File: src/rtl/strobe_bank_if.sv
// Bundle of per-channel level inputs, mode/clear controls and event outputs for strobe_bank.
interface strobe_bank_if #(
  parameter int unsigned CHANNELS  = 4,
  parameter int unsigned CNT_WIDTH = 8
);
  logic [CHANNELS-1:0]           in;
  logic [2*CHANNELS-1:0]         mode;
  logic [CHANNELS-1:0]           clear;
  logic [CHANNELS-1:0]           strobe;
  logic [CHANNELS-1:0]           pending;
  logic [CHANNELS*CNT_WIDTH-1:0] count;
  logic [CHANNELS-1:0]           level;

  // Consumer side: drives levels and controls, observes events.
  modport master (
    output in, mode, clear,
    input  strobe, pending, count, level
  );

  // Generator side.
  modport slave (
    input  in, mode, clear,
    output strobe, pending, count, level
  );
endinterface

File: src/rtl/strobe_bank.sv
// Multi-channel edge-strobe generator: optional synchroniser, run-time edge select, hold-off
// window, one-cycle registered strobe, sticky pending flag and saturating event counter.
module strobe_bank #(
  parameter int unsigned CHANNELS    = 4,
  parameter int unsigned SYNC_STAGES = 2,
  parameter int unsigned HOLDOFF     = 0,
  parameter int unsigned CNT_WIDTH   = 8,
  parameter bit          RESET_PRIME = 1'b1
) (
  input logic         clk,
  input logic         reset,
  strobe_bank_if.slave bus
);
  localparam int unsigned HoW      = (HOLDOFF > 0) ? $clog2(HOLDOFF + 1) : 1;
  localparam int unsigned PrimeMax = SYNC_STAGES + 1;
  localparam int unsigned PrW      = $clog2(PrimeMax + 1);
  localparam logic [HoW-1:0]       HoLoad = HoW'(HOLDOFF);
  localparam logic [CNT_WIDTH-1:0] CntMax = '1;
  localparam logic [CNT_WIDTH-1:0] CntOne = CNT_WIDTH'(1);

  logic [CHANNELS-1:0]  s;          // synchronised level
  logic [CHANNELS-1:0]  p_q;        // s delayed one cycle
  logic [CHANNELS-1:0]  acc;        // qualified edge accepted this cycle
  logic [CHANNELS-1:0]  strobe_q;
  logic [CHANNELS-1:0]  pending_q;
  logic [HoW-1:0]       ho_q  [CHANNELS];
  logic [CNT_WIDTH-1:0] cnt_q [CHANNELS];
  logic                 primed;

  if (SYNC_STAGES == 0) begin : g_nosync
    assign s = bus.in;
  end else begin : g_sync
    logic [CHANNELS-1:0] sync_q [SYNC_STAGES];

    // Shift raw levels through the synchroniser chain.
    always_ff @(posedge clk or posedge reset) begin
      if (reset) begin
        for (int i = 0; i < int'(SYNC_STAGES); i++) sync_q[i] <= '0;
      end else begin
        sync_q[0] <= bus.in;
        for (int i = 1; i < int'(SYNC_STAGES); i++) sync_q[i] <= sync_q[i-1];
      end
    end

    assign s = sync_q[SYNC_STAGES-1];
  end

  if (RESET_PRIME) begin : g_prime
    logic [PrW-1:0] prime_q;

    // Count edges after reset until the pipeline holds real input history.
    always_ff @(posedge clk or posedge reset) begin
      if (reset) begin
        prime_q <= '0;
      end else if (prime_q != PrW'(PrimeMax)) begin
        prime_q <= prime_q + 1'b1;
      end
    end

    assign primed = (prime_q == PrW'(PrimeMax));
  end else begin : g_noprime
    assign primed = 1'b1;
  end

  // Edge qualification: mode bit0 selects rising, bit1 falling; hold-off discards edges.
  always_comb begin
    acc = '0;
    for (int c = 0; c < int'(CHANNELS); c++) begin
      acc[c] = primed && (ho_q[c] == '0) &&
               ((bus.mode[2*c] && s[c] && !p_q[c]) ||
                (bus.mode[2*c+1] && !s[c] && p_q[c]));
    end
  end

  // Edge history, strobe pulse and hold-off window.
  always_ff @(posedge clk or posedge reset) begin
    if (reset) begin
      p_q      <= '0;
      strobe_q <= '0;
      for (int c = 0; c < int'(CHANNELS); c++) ho_q[c] <= '0;
    end else begin
      p_q      <= s;
      strobe_q <= acc;
      for (int c = 0; c < int'(CHANNELS); c++) begin
        if (acc[c]) begin
          ho_q[c] <= HoLoad;
        end else if (ho_q[c] != '0) begin
          ho_q[c] <= ho_q[c] - 1'b1;
        end
      end
    end
  end

  // Sticky pending and saturating count; an event in the same cycle as clear wins.
  always_ff @(posedge clk or posedge reset) begin
    if (reset) begin
      pending_q <= '0;
      for (int c = 0; c < int'(CHANNELS); c++) cnt_q[c] <= '0;
    end else begin
      for (int c = 0; c < int'(CHANNELS); c++) begin
        if (acc[c]) begin
          pending_q[c] <= 1'b1;
          if (bus.clear[c]) begin
            cnt_q[c] <= CntOne;
          end else if (cnt_q[c] != CntMax) begin
            cnt_q[c] <= cnt_q[c] + 1'b1;
          end
        end else if (bus.clear[c]) begin
          pending_q[c] <= 1'b0;
          cnt_q[c]     <= '0;
        end
      end
    end
  end

  for (genvar c = 0; c < int'(CHANNELS); c++) begin : g_cnt_out
    assign bus.count[c*CNT_WIDTH +: CNT_WIDTH] = cnt_q[c];
  end

  assign bus.strobe  = strobe_q;
  assign bus.pending = pending_q;
  assign bus.level   = s;
endmodule
File: src/flat_wrapper.sv
// flat-port wrapper written by rule: the top's interface ports become plain ports
module strobe_bank_flat 
#(
  parameter int unsigned CHANNELS    = 4,
  parameter int unsigned SYNC_STAGES = 2,
  parameter int unsigned HOLDOFF     = 0,
  parameter int unsigned CNT_WIDTH   = 8,
  parameter bit          RESET_PRIME = 1'b1
)
  (clk, reset, bus_in, bus_mode, bus_clear, bus_strobe, bus_pending, bus_count, bus_level);
  strobe_bank_if #(.CHANNELS(CHANNELS), .CNT_WIDTH(CNT_WIDTH)) bus_i ();
  input logic clk;
  input logic reset;
  input wire logic [$bits(bus_i.in)-1:0] bus_in;
  input wire logic [$bits(bus_i.mode)-1:0] bus_mode;
  input wire logic [$bits(bus_i.clear)-1:0] bus_clear;
  output wire logic [$bits(bus_i.strobe)-1:0] bus_strobe;
  output wire logic [$bits(bus_i.pending)-1:0] bus_pending;
  output wire logic [$bits(bus_i.count)-1:0] bus_count;
  output wire logic [$bits(bus_i.level)-1:0] bus_level;
  assign bus_i.in = bus_in;
  assign bus_i.mode = bus_mode;
  assign bus_i.clear = bus_clear;
  assign bus_strobe = bus_i.strobe;
  assign bus_pending = bus_i.pending;
  assign bus_count = bus_i.count;
  assign bus_level = bus_i.level;
  strobe_bank #(.CHANNELS(CHANNELS), .SYNC_STAGES(SYNC_STAGES), .HOLDOFF(HOLDOFF), .CNT_WIDTH(CNT_WIDTH), .RESET_PRIME(RESET_PRIME)) u_core (.clk(clk), .reset(reset), .bus(bus_i));
endmodule
File: config.mk
export PLATFORM = asap7
export DESIGN_NAME = strobe_bank_flat
export DESIGN_NICKNAME = d
export VERILOG_FILES = /design/src/rtl/strobe_bank_if.sv /design/src/rtl/strobe_bank.sv /design/src/flat_wrapper.sv
export SDC_FILE = /design/constraint.sdc
export NUM_CORES = 1
export LEC_CHECK = 0
export BUFFER_PORTS_ARGS = -buffer_cell BUFx3_ASAP7_75t_R
export CORE_MARGIN = 3
export CORE_UTILIZATION = 47
export CORNER = TC
export DETAILED_ROUTE_END_ITERATION = 10
export GPL_ROUTABILITY_DRIVEN = 0
export PLACE_DENSITY = 0.71
export SLEW_MARGIN = 20
export SYNTH_ARGS = -nofsm -noshare
export SYNTH_HDL_FRONTEND = slang
export SYNTH_SLANG_ARGS = --single-unit
File: constraint.sdc
# times in ps, capacitances in fF
create_clock -name clk -period 320 [get_ports clk]
set_clock_uncertainty 5 [all_clocks]
set_input_delay 64 -clock clk [delete_from_list [all_inputs] [get_ports clk]]
set_output_delay 64 -clock clk [all_outputs]
set_load 0.5 [all_outputs]
==> results of run 1 <==
-- cell usage after synthesis --
master	instances
AOI211x1	2
AO32x1	1
AND5x1	1
AND2x2	2
BUFx6f	1
NOR2x1	10
DFFASRHQNx1	54
OR2x2	5
INVx1	61
OA21x2	4
AO21x1	12
AND3x2	1
NOR3x1	3
NAND3x2	1
OR4x1	9
XNOR2x2	2
AND4x1	1
OA211x2	5
OR5x1	4
OAI22x1	3
AOI21x1	6
BUFx2	8
OAI21x1	12
OR3x1	15
NAND2x1	19
TIEHIx1	1
AND3x1	13
OA22x2	1
-- registers in the layout (all words and copies together), names as in the netlist --
register,flops
u_core.g_prime.prime_q,2
u_core.g_sync.sync_q,4
u_core.bus.count,32
u_core.bus.pending,4
u_core.bus.strobe,4
u_core.p_q,4
u_core.bus.level,4
-- power by group through the flow --
stage	combinational, µW	sequential, µW	clock, µW
floorplan	33.0	149	0
global placement	53.6	148	0
detailed placement	54.1	148	0
CTS	55.2	143	90.2
global route	58.8	143	95.9
finish	54.6	143	88.3
-- cells by family (layout without fill, tap and decap cells) --
logic type	after synthesis	after routing
buf+inv	70	141
xor+xnor	2	2
other cells	1	54
flops	54	54
compound gates	46	46
simple gates	84	84
-- worst max-delay path: stages, from the launching register on --
cell         delay [ps]
DFFASRHQNx1          78
OR4x1                56
OR5x1                60
NAND3x2              33
OR3x1                24
AND3x2               27
-- per-layer routing --
metal	routed length [µm]	up-vias
M7	0	-
M6	0	0
M5	21	0
M4	107	33
M3	358	128
M2	288	1406
M1	-	1018
-- area by class of cell --
type                       instances  area, µm²  share of cell area [%]
inverter                          61       2.68                    5.60
sequential                        54       20.5                    42.7
clock buffer                       6      0.539                    1.13
timing repair buffer              73       6.36                    13.3
tap                               64       1.87                    3.89
tie                               54       2.36                    4.93
clock inverter                     1     0.0729                   0.152
multi-input combinational        132       13.6                    28.3
-- how the worst max path moves through the flow --
stage	cells past startpoint	from	slack (ps)	endpoint
3_3_place_gp	5	u_core.bus.count[1]$_DFFE_PP0P_	33	u_core.bus.count[5]$_DFFE_PP0P_
5_1_grt	5	u_core.bus.count[1]$_DFFE_PP0P_	14	u_core.bus.count[5]$_DFFE_PP0P_
3_5_place_dp	5	u_core.bus.count[1]$_DFFE_PP0P_	27	u_core.bus.count[5]$_DFFE_PP0P_
6_report	5	u_core.bus.count[19]$_DFFE_PP0P_	23	u_core.bus.count[17]$_DFFE_PP0P_
2_1_floorplan	6	u_core.bus.count[0]$_DFFE_PP0P_	31	u_core.bus.count[4]$_DFFE_PP0P_
4_1_cts	5	u_core.bus.count[19]$_DFFE_PP0P_	24	u_core.bus.count[17]$_DFFE_PP0P_
-- through the flow --
step / power, µW / worst slack [ps] / instances
2_1_floorplan: 182 / 31.1 / 310
3_3_place_gp: 201 / 32.9 / 432
3_5_place_dp: 202 / 26.6 / 432
4_1_cts: 288 / 23.8 / 444
5_1_grt: 298 / 14.4 / 445
6_report: 286 / 23.1 / 445
==> flow_summary.yaml, run 1 <==
run_status:
  outcome: "completed"
critical_path:
  worstPathArrival_ps: 335
  reg2regPathDepth: 5
  cp-end-kind: "register"
  cp-start-kind: "register"
  timing.rr.end: "u_core.bus.count[17]$_DFFE_PP0P_"
  critPathRequiredTime_ps: 358
  r2r-start: "u_core.bus.count[19]$_DFFE_PP0P_"
  rrSetupSlack_ps: 23
  path_class: "reg2reg"
  crit_path_max_fanout: 8
synth:
  synth-compound-area-share_pct: 13.8
  synthTopCellsByArea: "DFFASRHQNx1, INVx1, NAND2x1"
  syn-instance-count: 257
  ys_ff_latch: 54
  synthXorXnorAreaFrac_pct: 0.855
  avgSynthCellArea_um2: 0.146
  yosysUniqueCellTypes: 28
  ys_seq_area_share_pct: 54.6
  yosys.area.top_type_share_pct: 54.6
  synth_comb_area_leader: "simple AND/OR/NAND/NOR gates"
  synthAdderAreaFrac_pct: 0
  yosysTopAreaCell: "DFFASRHQNx1"
  syn_area_um2: 37.5
  yosys.area_share.simple_pct: 21.5
  yosys_warnings: 1
timing:
  max_freq_mhz: 3370
  rsz0062_at_grt: "false"
  min_period_over_period_pct: 92.8
  setup_viol: 0
  slew_headroom_pct: 69.9
  finalMaxSlewViolations: 0
  finalSetupTns_ps: 0
  tightest_slew_ps: 96.4
  period_needed_ps: 297
  final_hold_viol_count: 0
  whs_ps: 6.06
finish:
  num-fill-cells: 440
  area_delta_synth_final_pct: 27.8
  stdcell_area_um2: 47.9
  layout_common_cells: "BUFx3, INVx1, DFFASRHQNx1, TIEHIx1, NAND2x1"
  num_antenna_cells: 0
  layout_commonest_cell: "BUFx3"
  drive_gt1_share_pct: 26.8
  final_util_pct: 62.7
  fin_nets: 399
hold_path:
  holdPathStages: 2
  hp-start: "bus_clear[0]"
  holdPathEnd: "u_core.bus.count[7]$_DFFE_PP0P_"
  hold_class: "in2reg"
floorplanning:
  die_h_um: 14.9
  die_w_um: 14.9
  die-area_um2: 223
  start_util_pct: 49.0
  io_pins: 62
  core_um2: 76.5
  rows: 32
global_routing:
  grt_overflow: 0
  gr-max-usage-layer: "M2"
  grt_pass1_vias: 2424
  use_m2_pct: 8.66
  m3_usage_pct: 7.98
  grt_usage_pct: 4.24
  grt_start_max_net_pins: 34
  grt_pass1_wl_um: 1250
  m4_usage_pct: 3.24
cts:
  hold_buffers: 5
  cts_max_level: 2
  clock_path_buffers: 2
  cts_root_buffer: "BUFx2"
  cts_buffers: 5
  cts_resized: 0
  tritoncts: "done"
  clk_pin_slew_worst_paths_ps: 46
  postCtsSetupBuffers: 0
  clk_latency_ps: 58
  clock-sinks: 54
route:
  drt_drc_violations_left: 0
  dr.pass1.iters: 4
  routed_wl_um: 774
  drtIter0Drc: 62
  via_per_inst: 5.81
  route.vias.total: 2585
  wire_per_inst_um: 1.74
  ant_nets: 0
pwr:
  p_seq_share_pct: 50.0
  powerDensity_nw_per_um2: 5960
  internal_power_uw: 190
  leakage_uw: 0.0345
  power.switching_uw: 95.9
  vdd_ir_drop_max_v: 0.00223
  pwr-share-clk_pct: 30.9
  p_sw_share_pct: 33.6
  comb_power_share_pct: 19.1
placed_design:
  numPortBuffers: 61
  place_area_um2: 46.9
  dpl.hpwl_um: 627
run:
  cap_viol_max_count: 0
Power figures use the tool's default switching activity.
==> inputs of run 2 (changes only) <==
CELL_PAD_IN_SITES_DETAIL_PLACEMENT = 1   (was unset)
CELL_PAD_IN_SITES_GLOBAL_PLACEMENT = 1   (was unset)
CORE_MARGIN = unset   (was 3)
CORE_UTILIZATION = 44   (was 47)
PLACE_DENSITY = unset   (was 0.71)
PLACE_DENSITY_LB_ADDON = 0.1   (was unset)
==> run 2 against run 1 <==
Critical path depth unchanged. Clock-buffer cell count increased by 1. Hold slack got worse by 1.2 ps. Clock power increased by 21%. Critical endpoint unchanged. Non-clock buffer count unchanged. Cell count increased by 0.67%. Core utilization decreased by 3.7 points. Worst setup slack got worse by 1.7 ps. Flip-flop and latch count unchanged. Register-to-register slack got worse by 2 ps.
==> flow_summary.yaml, run 2 (synthesized netlist as in run 1, its figures left out) <==
finish:
  num-fill-cells: 617
  drive_gt1_share_pct: 27.0
  largest_reg_flops: 32
  layout_commonest_cell: "BUFx3"
  num_antenna_cells: 0
  multi_input_area_um2: 13.6
  area_delta_synth_final_pct: 28.6
  seq_area_um2: 20.5
  final_util_pct: 59.0
  layout_common_cells: "BUFx3, INVx1, DFFASRHQNx1, TIEHIx1, NAND2x1"
  fin_nets: 399
critical_path:
  path_delay_family: "simple AND/OR/NAND/NOR gates"
  reg2regPathDepth: 5
  r2r-start: "u_core.bus.count[19]$_DFFE_PP0P_"
  cp-start-kind: "register"
  path_buf_inv: 0
  path_class: "reg2reg"
  crit_chain: "OR4x1 > OR5x1 > NAND3x2 > OR3x1 > AND3x2"
  timing.rr.end: "u_core.bus.count[17]$_DFFE_PP0P_"
  critPathRequiredTime_ps: 359
  crit_path_top_delay_cell: "DFFASRHQNx1"
  cp_slowest_stage_delay_ps: 78
  worstPathArrival_ps: 337
  crit_path_max_fanout: 8
  startpoint: "u_core.bus.count[19]$_DFFE_PP0P_"
  cp-end-kind: "register"
  rrSetupSlack_ps: 21
timing:
  max_freq_mhz: 3350
  min_period_over_period_pct: 93.3
  slew_headroom_pct: 60.5
  period_needed_ps: 299
  finalSetupTns_ps: 0
  rsz0062_at_grt: "false"
  whs_ps: 4.85
  final_hold_viol_count: 0
  setup_viol: 0
  tightest_slew_ps: 126
  finalMaxSlewViolations: 0
floorplanning:
  die_h_um: 11.2
  io_pins: 62
  core_um2: 81.8
  rows: 33
  start_util_pct: 45.8
  die_w_um: 11.2
  die-area_um2: 126
cts:
  clock-sinks: 54
  cts_resized: 0
  clk_pin_slew_worst_paths_ps: 47
  cts_root_buffer: "BUFx2"
  clock_path_buffers: 2
  hold_buffers: 5
  cts_buffers: 5
  cts_max_level: 2
  clk_latency_ps: 60
  postCtsSetupBuffers: 0
  tritoncts: "done"
placed_design:
  dpl.hpwl_um: 553
  numPortBuffers: 61
route:
  dr.pass1.iters: 2
  drtIter0Drc: 37
  route.vias.total: 2653
  routed_wl_um: 710
  drt_drc_violations_left: 0
  wire_per_inst_um: 1.58
  ant_nets: 0
  via_per_inst: 5.92
pwr:
  leakage_uw: 0.0349
  powerDensity_nw_per_um2: 6310
  vdd_ir_drop_max_v: 0.00212
run:
  cap_viol_max_count: 0
global_routing:
  grt_pass1_wl_um: 1190
  grt_overflow: 0
  grt_usage_pct: 7.25
  grt_pass1_vias: 2620
  grt_start_max_net_pins: 29
run_status:
  outcome: "completed"
hold_path:
  hold_class: "in2reg"
  holdPathStages: 2
  hp-start: "bus_clear[0]"
  holdPathEnd: "u_core.bus.count[7]$_DFFE_PP0P_"
[run 2: worst reg2reg max path, stage by stage (launching register included)]
cell and delay, ps:
DFFASRHQNx1 78, OR4x1 56, OR5x1 61, NAND3x2 33
OR3x1 25, AND3x2 27
[run 2: final cells by class]
type	count	area share, %
repair buffers	73	13.2
well taps	66	3.99
flip-flops and latches	54	42.4
multi-input cells	132	28.2
inverters	61	5.56
tie cells	54	4.90
clock buffers	7	1.60
clock inverters	1	0.151
[run 2: power breakdown]
part           switching [µW]  internal [µW]
clock                    63.3           43.6
sequential               4.60            138
combinational            30.9           23.7
[run 2: how the worst max path moves through the flow]
stage	endpoint	slack (ps)	cells after the start
floorplan	u_core.bus.count[4]$_DFFE_PP0P_	31	6
global placement	u_core.bus.count[5]$_DFFE_PP0P_	32	5
detailed placement	u_core.bus.count[4]$_DFFE_PP0P_	26	5
CTS	u_core.bus.count[17]$_DFFE_PP0P_	21	5
global route	u_core.bus.count[17]$_DFFE_PP0P_	14	5
finish	u_core.bus.count[17]$_DFFE_PP0P_	21	5
[run 2: layer usage]
layer	GRT usage [%]	wire length (µm)	vias up	share of wire [%]
M1	-	-	1020	-
M2	16.0	268	1464	38
M3	14.4	345	135	49
M4	2.94	68	34	9.6
M5	2.21	28	0	3.9
M6	0	0	0	0
M7	0	0	-	0
[run 2: metrics by stage]
step                      worst slack, ps  area (µm²)  total power (µW)  instances
final                                21.4        48.2               304        448
after global routing                 13.8        48.2               315        448
after CTS                            20.5        48.2               307        447
after detailed placement             25.7        46.9               202        434
after global placement               32.3        46.9               201        434
after floorplan                      31.1        39.8               182        310
==> inputs of run 3 (changes only) <==
PLACE_DENSITY = 0.93   (was unset)
PLACE_DENSITY_LB_ADDON = unset   (was 0.1)
==> run 3 against run 2 <==
Non-clock buffer count rose by 1. First-iteration DRC count rose by 16%. Flip-flop and latch count unchanged. Largest cell class unchanged. Highest routed layer unchanged.
==> flow_summary.yaml, run 3 (synthesized netlist as in run 1, its figures left out) <==
pwr:
  p_seq_share_pct: 47.0
  vdd_ir_drop_max_v: 0.00189
  leakage_uw: 0.0349
  pwr-share-clk_pct: 34.9
  internal_power_uw: 205
  p_sw_share_pct: 32.3
  powerDensity_nw_per_um2: 6290
  comb_power_share_pct: 18.1
  power.switching_uw: 98.1
finish:
  final_util_pct: 59.0
  drive_gt1_share_pct: 27.2
  instances_no_fill: 449
  num_antenna_cells: 0
  largest_reg_flops: 32
  layout_common_cells: "BUFx3, INVx1, DFFASRHQNx1, TIEHIx1, NAND2x1"
  area_delta_synth_final_pct: 28.7
  layout_commonest_cell: "BUFx3"
  fin_nets: 400
route:
  wl_m3_um: 405
  wire_per_inst_um: 1.67
  dr.pass1.iters: 4
  drtIter0Drc: 43
  dr_wl_m4_um: 67
  drt_drc_violations_left: 0
  wirelength_m2_um: 250
  ant_nets: 0
  via_per_inst: 5.99
  route.vias.total: 2688
  routed_wl_um: 750
hold_path:
  hold_class: "in2reg"
timing:
  slew_headroom_pct: 65.0
  rsz0062_at_grt: "false"
  tightest_slew_ps: 112
  final_hold_viol_count: 0
  finalMaxSlewViolations: 0
  finalSetupTns_ps: 0
  max_freq_mhz: 3340
  setup_viol: 0
  period_needed_ps: 300
  min_period_over_period_pct: 93.7
critical_path:
  path_delay_family: "simple AND/OR/NAND/NOR gates"
  cp_slowest_stage_delay_ps: 78
  crit_chain: "OR4x1 > OR5x1 > NAND3x2 > OR3x1 > AND3x2"
  cp-end-kind: "register"
  crit_path_max_fanout: 8
  critPathRequiredTime_ps: 359
  worstPathArrival_ps: 339
  path_class: "reg2reg"
  crit_path_top_delay_cell: "DFFASRHQNx1"
  cp-start-kind: "register"
  path_buf_inv: 0
cts:
  cts_resized: 0
  hold_buffers: 6
  clk_pin_slew_worst_paths_ps: 48
  tritoncts: "done"
  postCtsSetupBuffers: 0
  cts_buffers: 5
  clock-sinks: 54
  cts_max_level: 2
  clock_path_buffers: 2
  clk_latency_ps: 59
  cts_root_buffer: "BUFx2"
placed_design:
  dp_cells: 435
  dpl.hpwl_um: 599
  numPortBuffers: 61
floorplanning:
  die_h_um: 11.2
  start_util_pct: 45.8
  rows: 33
  io_pins: 62
  die-area_um2: 126
  core_um2: 81.8
  die_w_um: 11.2
run:
  cap_viol_max_count: 0
global_routing:
  grt_usage_pct: 7.56
  grt_pass1_wl_um: 1240
  grt_start_max_net_pins: 28
  grt_pass1_vias: 2714
  grt_overflow: 0
run_status:
  outcome: "completed"
==> run 3: layout make-up <==
cell class	instances	area, µm²
Tap cell	66	1.92
Sequential cell	54	20.5
Multi-Input combinational cell	132	13.6
Inverter	61	2.68
Fill cell	623	33.5
Clock inverter	1	0.0729
Tie cell	54	2.36
Clock buffer	7	0.773
Timing Repair Buffer	74	6.39
==> run 3: worst reg2reg max path: stages (launching register included) <==
cell and delay (ps):
DFFASRHQNx1 78, OR4x1 57, OR5x1 60, NAND3x2 33, OR3x1 26, AND3x2 27
==> run 3: power by group through the flow <==
stage / Combinational (µW) / Sequential, µW / Clock (µW)
CTS: 55.2 / 143 / 108
global route: 58.5 / 143 / 113
global placement: 52.8 / 148 / 0
floorplan: 33.0 / 149 / 0
detailed placement: 53.9 / 148 / 0
finish: 54.9 / 143 / 106
==> run 3: path summary, 6_finish.rpt <==
kind / start / slack [ps] / endpoint / cells after the start
min: bus_clear[1] / 6 / u_core.bus.count[15]$_DFFE_PP0P_ / 2
max reg2reg: u_core.bus.count[19]$_DFFE_PP0P_ / 20 / u_core.bus.count[17]$_DFFE_PP0P_ / 5
max in group asynchronous: reset / 210 / u_core.bus.count[5]$_DFFE_PP0P_ / 3
max: u_core.bus.count[19]$_DFFE_PP0P_ / 20 / u_core.bus.count[17]$_DFFE_PP0P_ / 5
min in group asynchronous: reset / 15 / u_core.bus.count[10]$_DFFE_PP0P_ / 2
min reg2reg: u_core.g_sync.sync_q[5]$_DFF_PP0_ / 34 / u_core.bus.level[1]$_DFF_PP0_ / 1
==> run 3: per-layer routing <==
metal | GRT usage [%] | up-vias | share of wire (%)
M1 | - | 1021 | -
M2 | 15.2 | 1479 | 33
M3 | 16.6 | 154 | 54
M4 | 2.84 | 34 | 8.9
M5 | 2.08 | 0 | 3.3
M6 | 0 | 0 | 0
M7 | 0 | - | 0
==> run 3: stage by stage <==
step                total power [µW]  hold slack [ps]  worst slack [ps]  cell area (µm²)
global route                     314             2.47              14.6             48.3
finish                           304             6.08              20.3             48.3
global placement                 200             41.8              33.3             47.0
floorplan                        182             41.6              31.1             39.8
CTS                              306             4.76              21.5             48.3
detailed placement               202             42.5              28.0             47.0
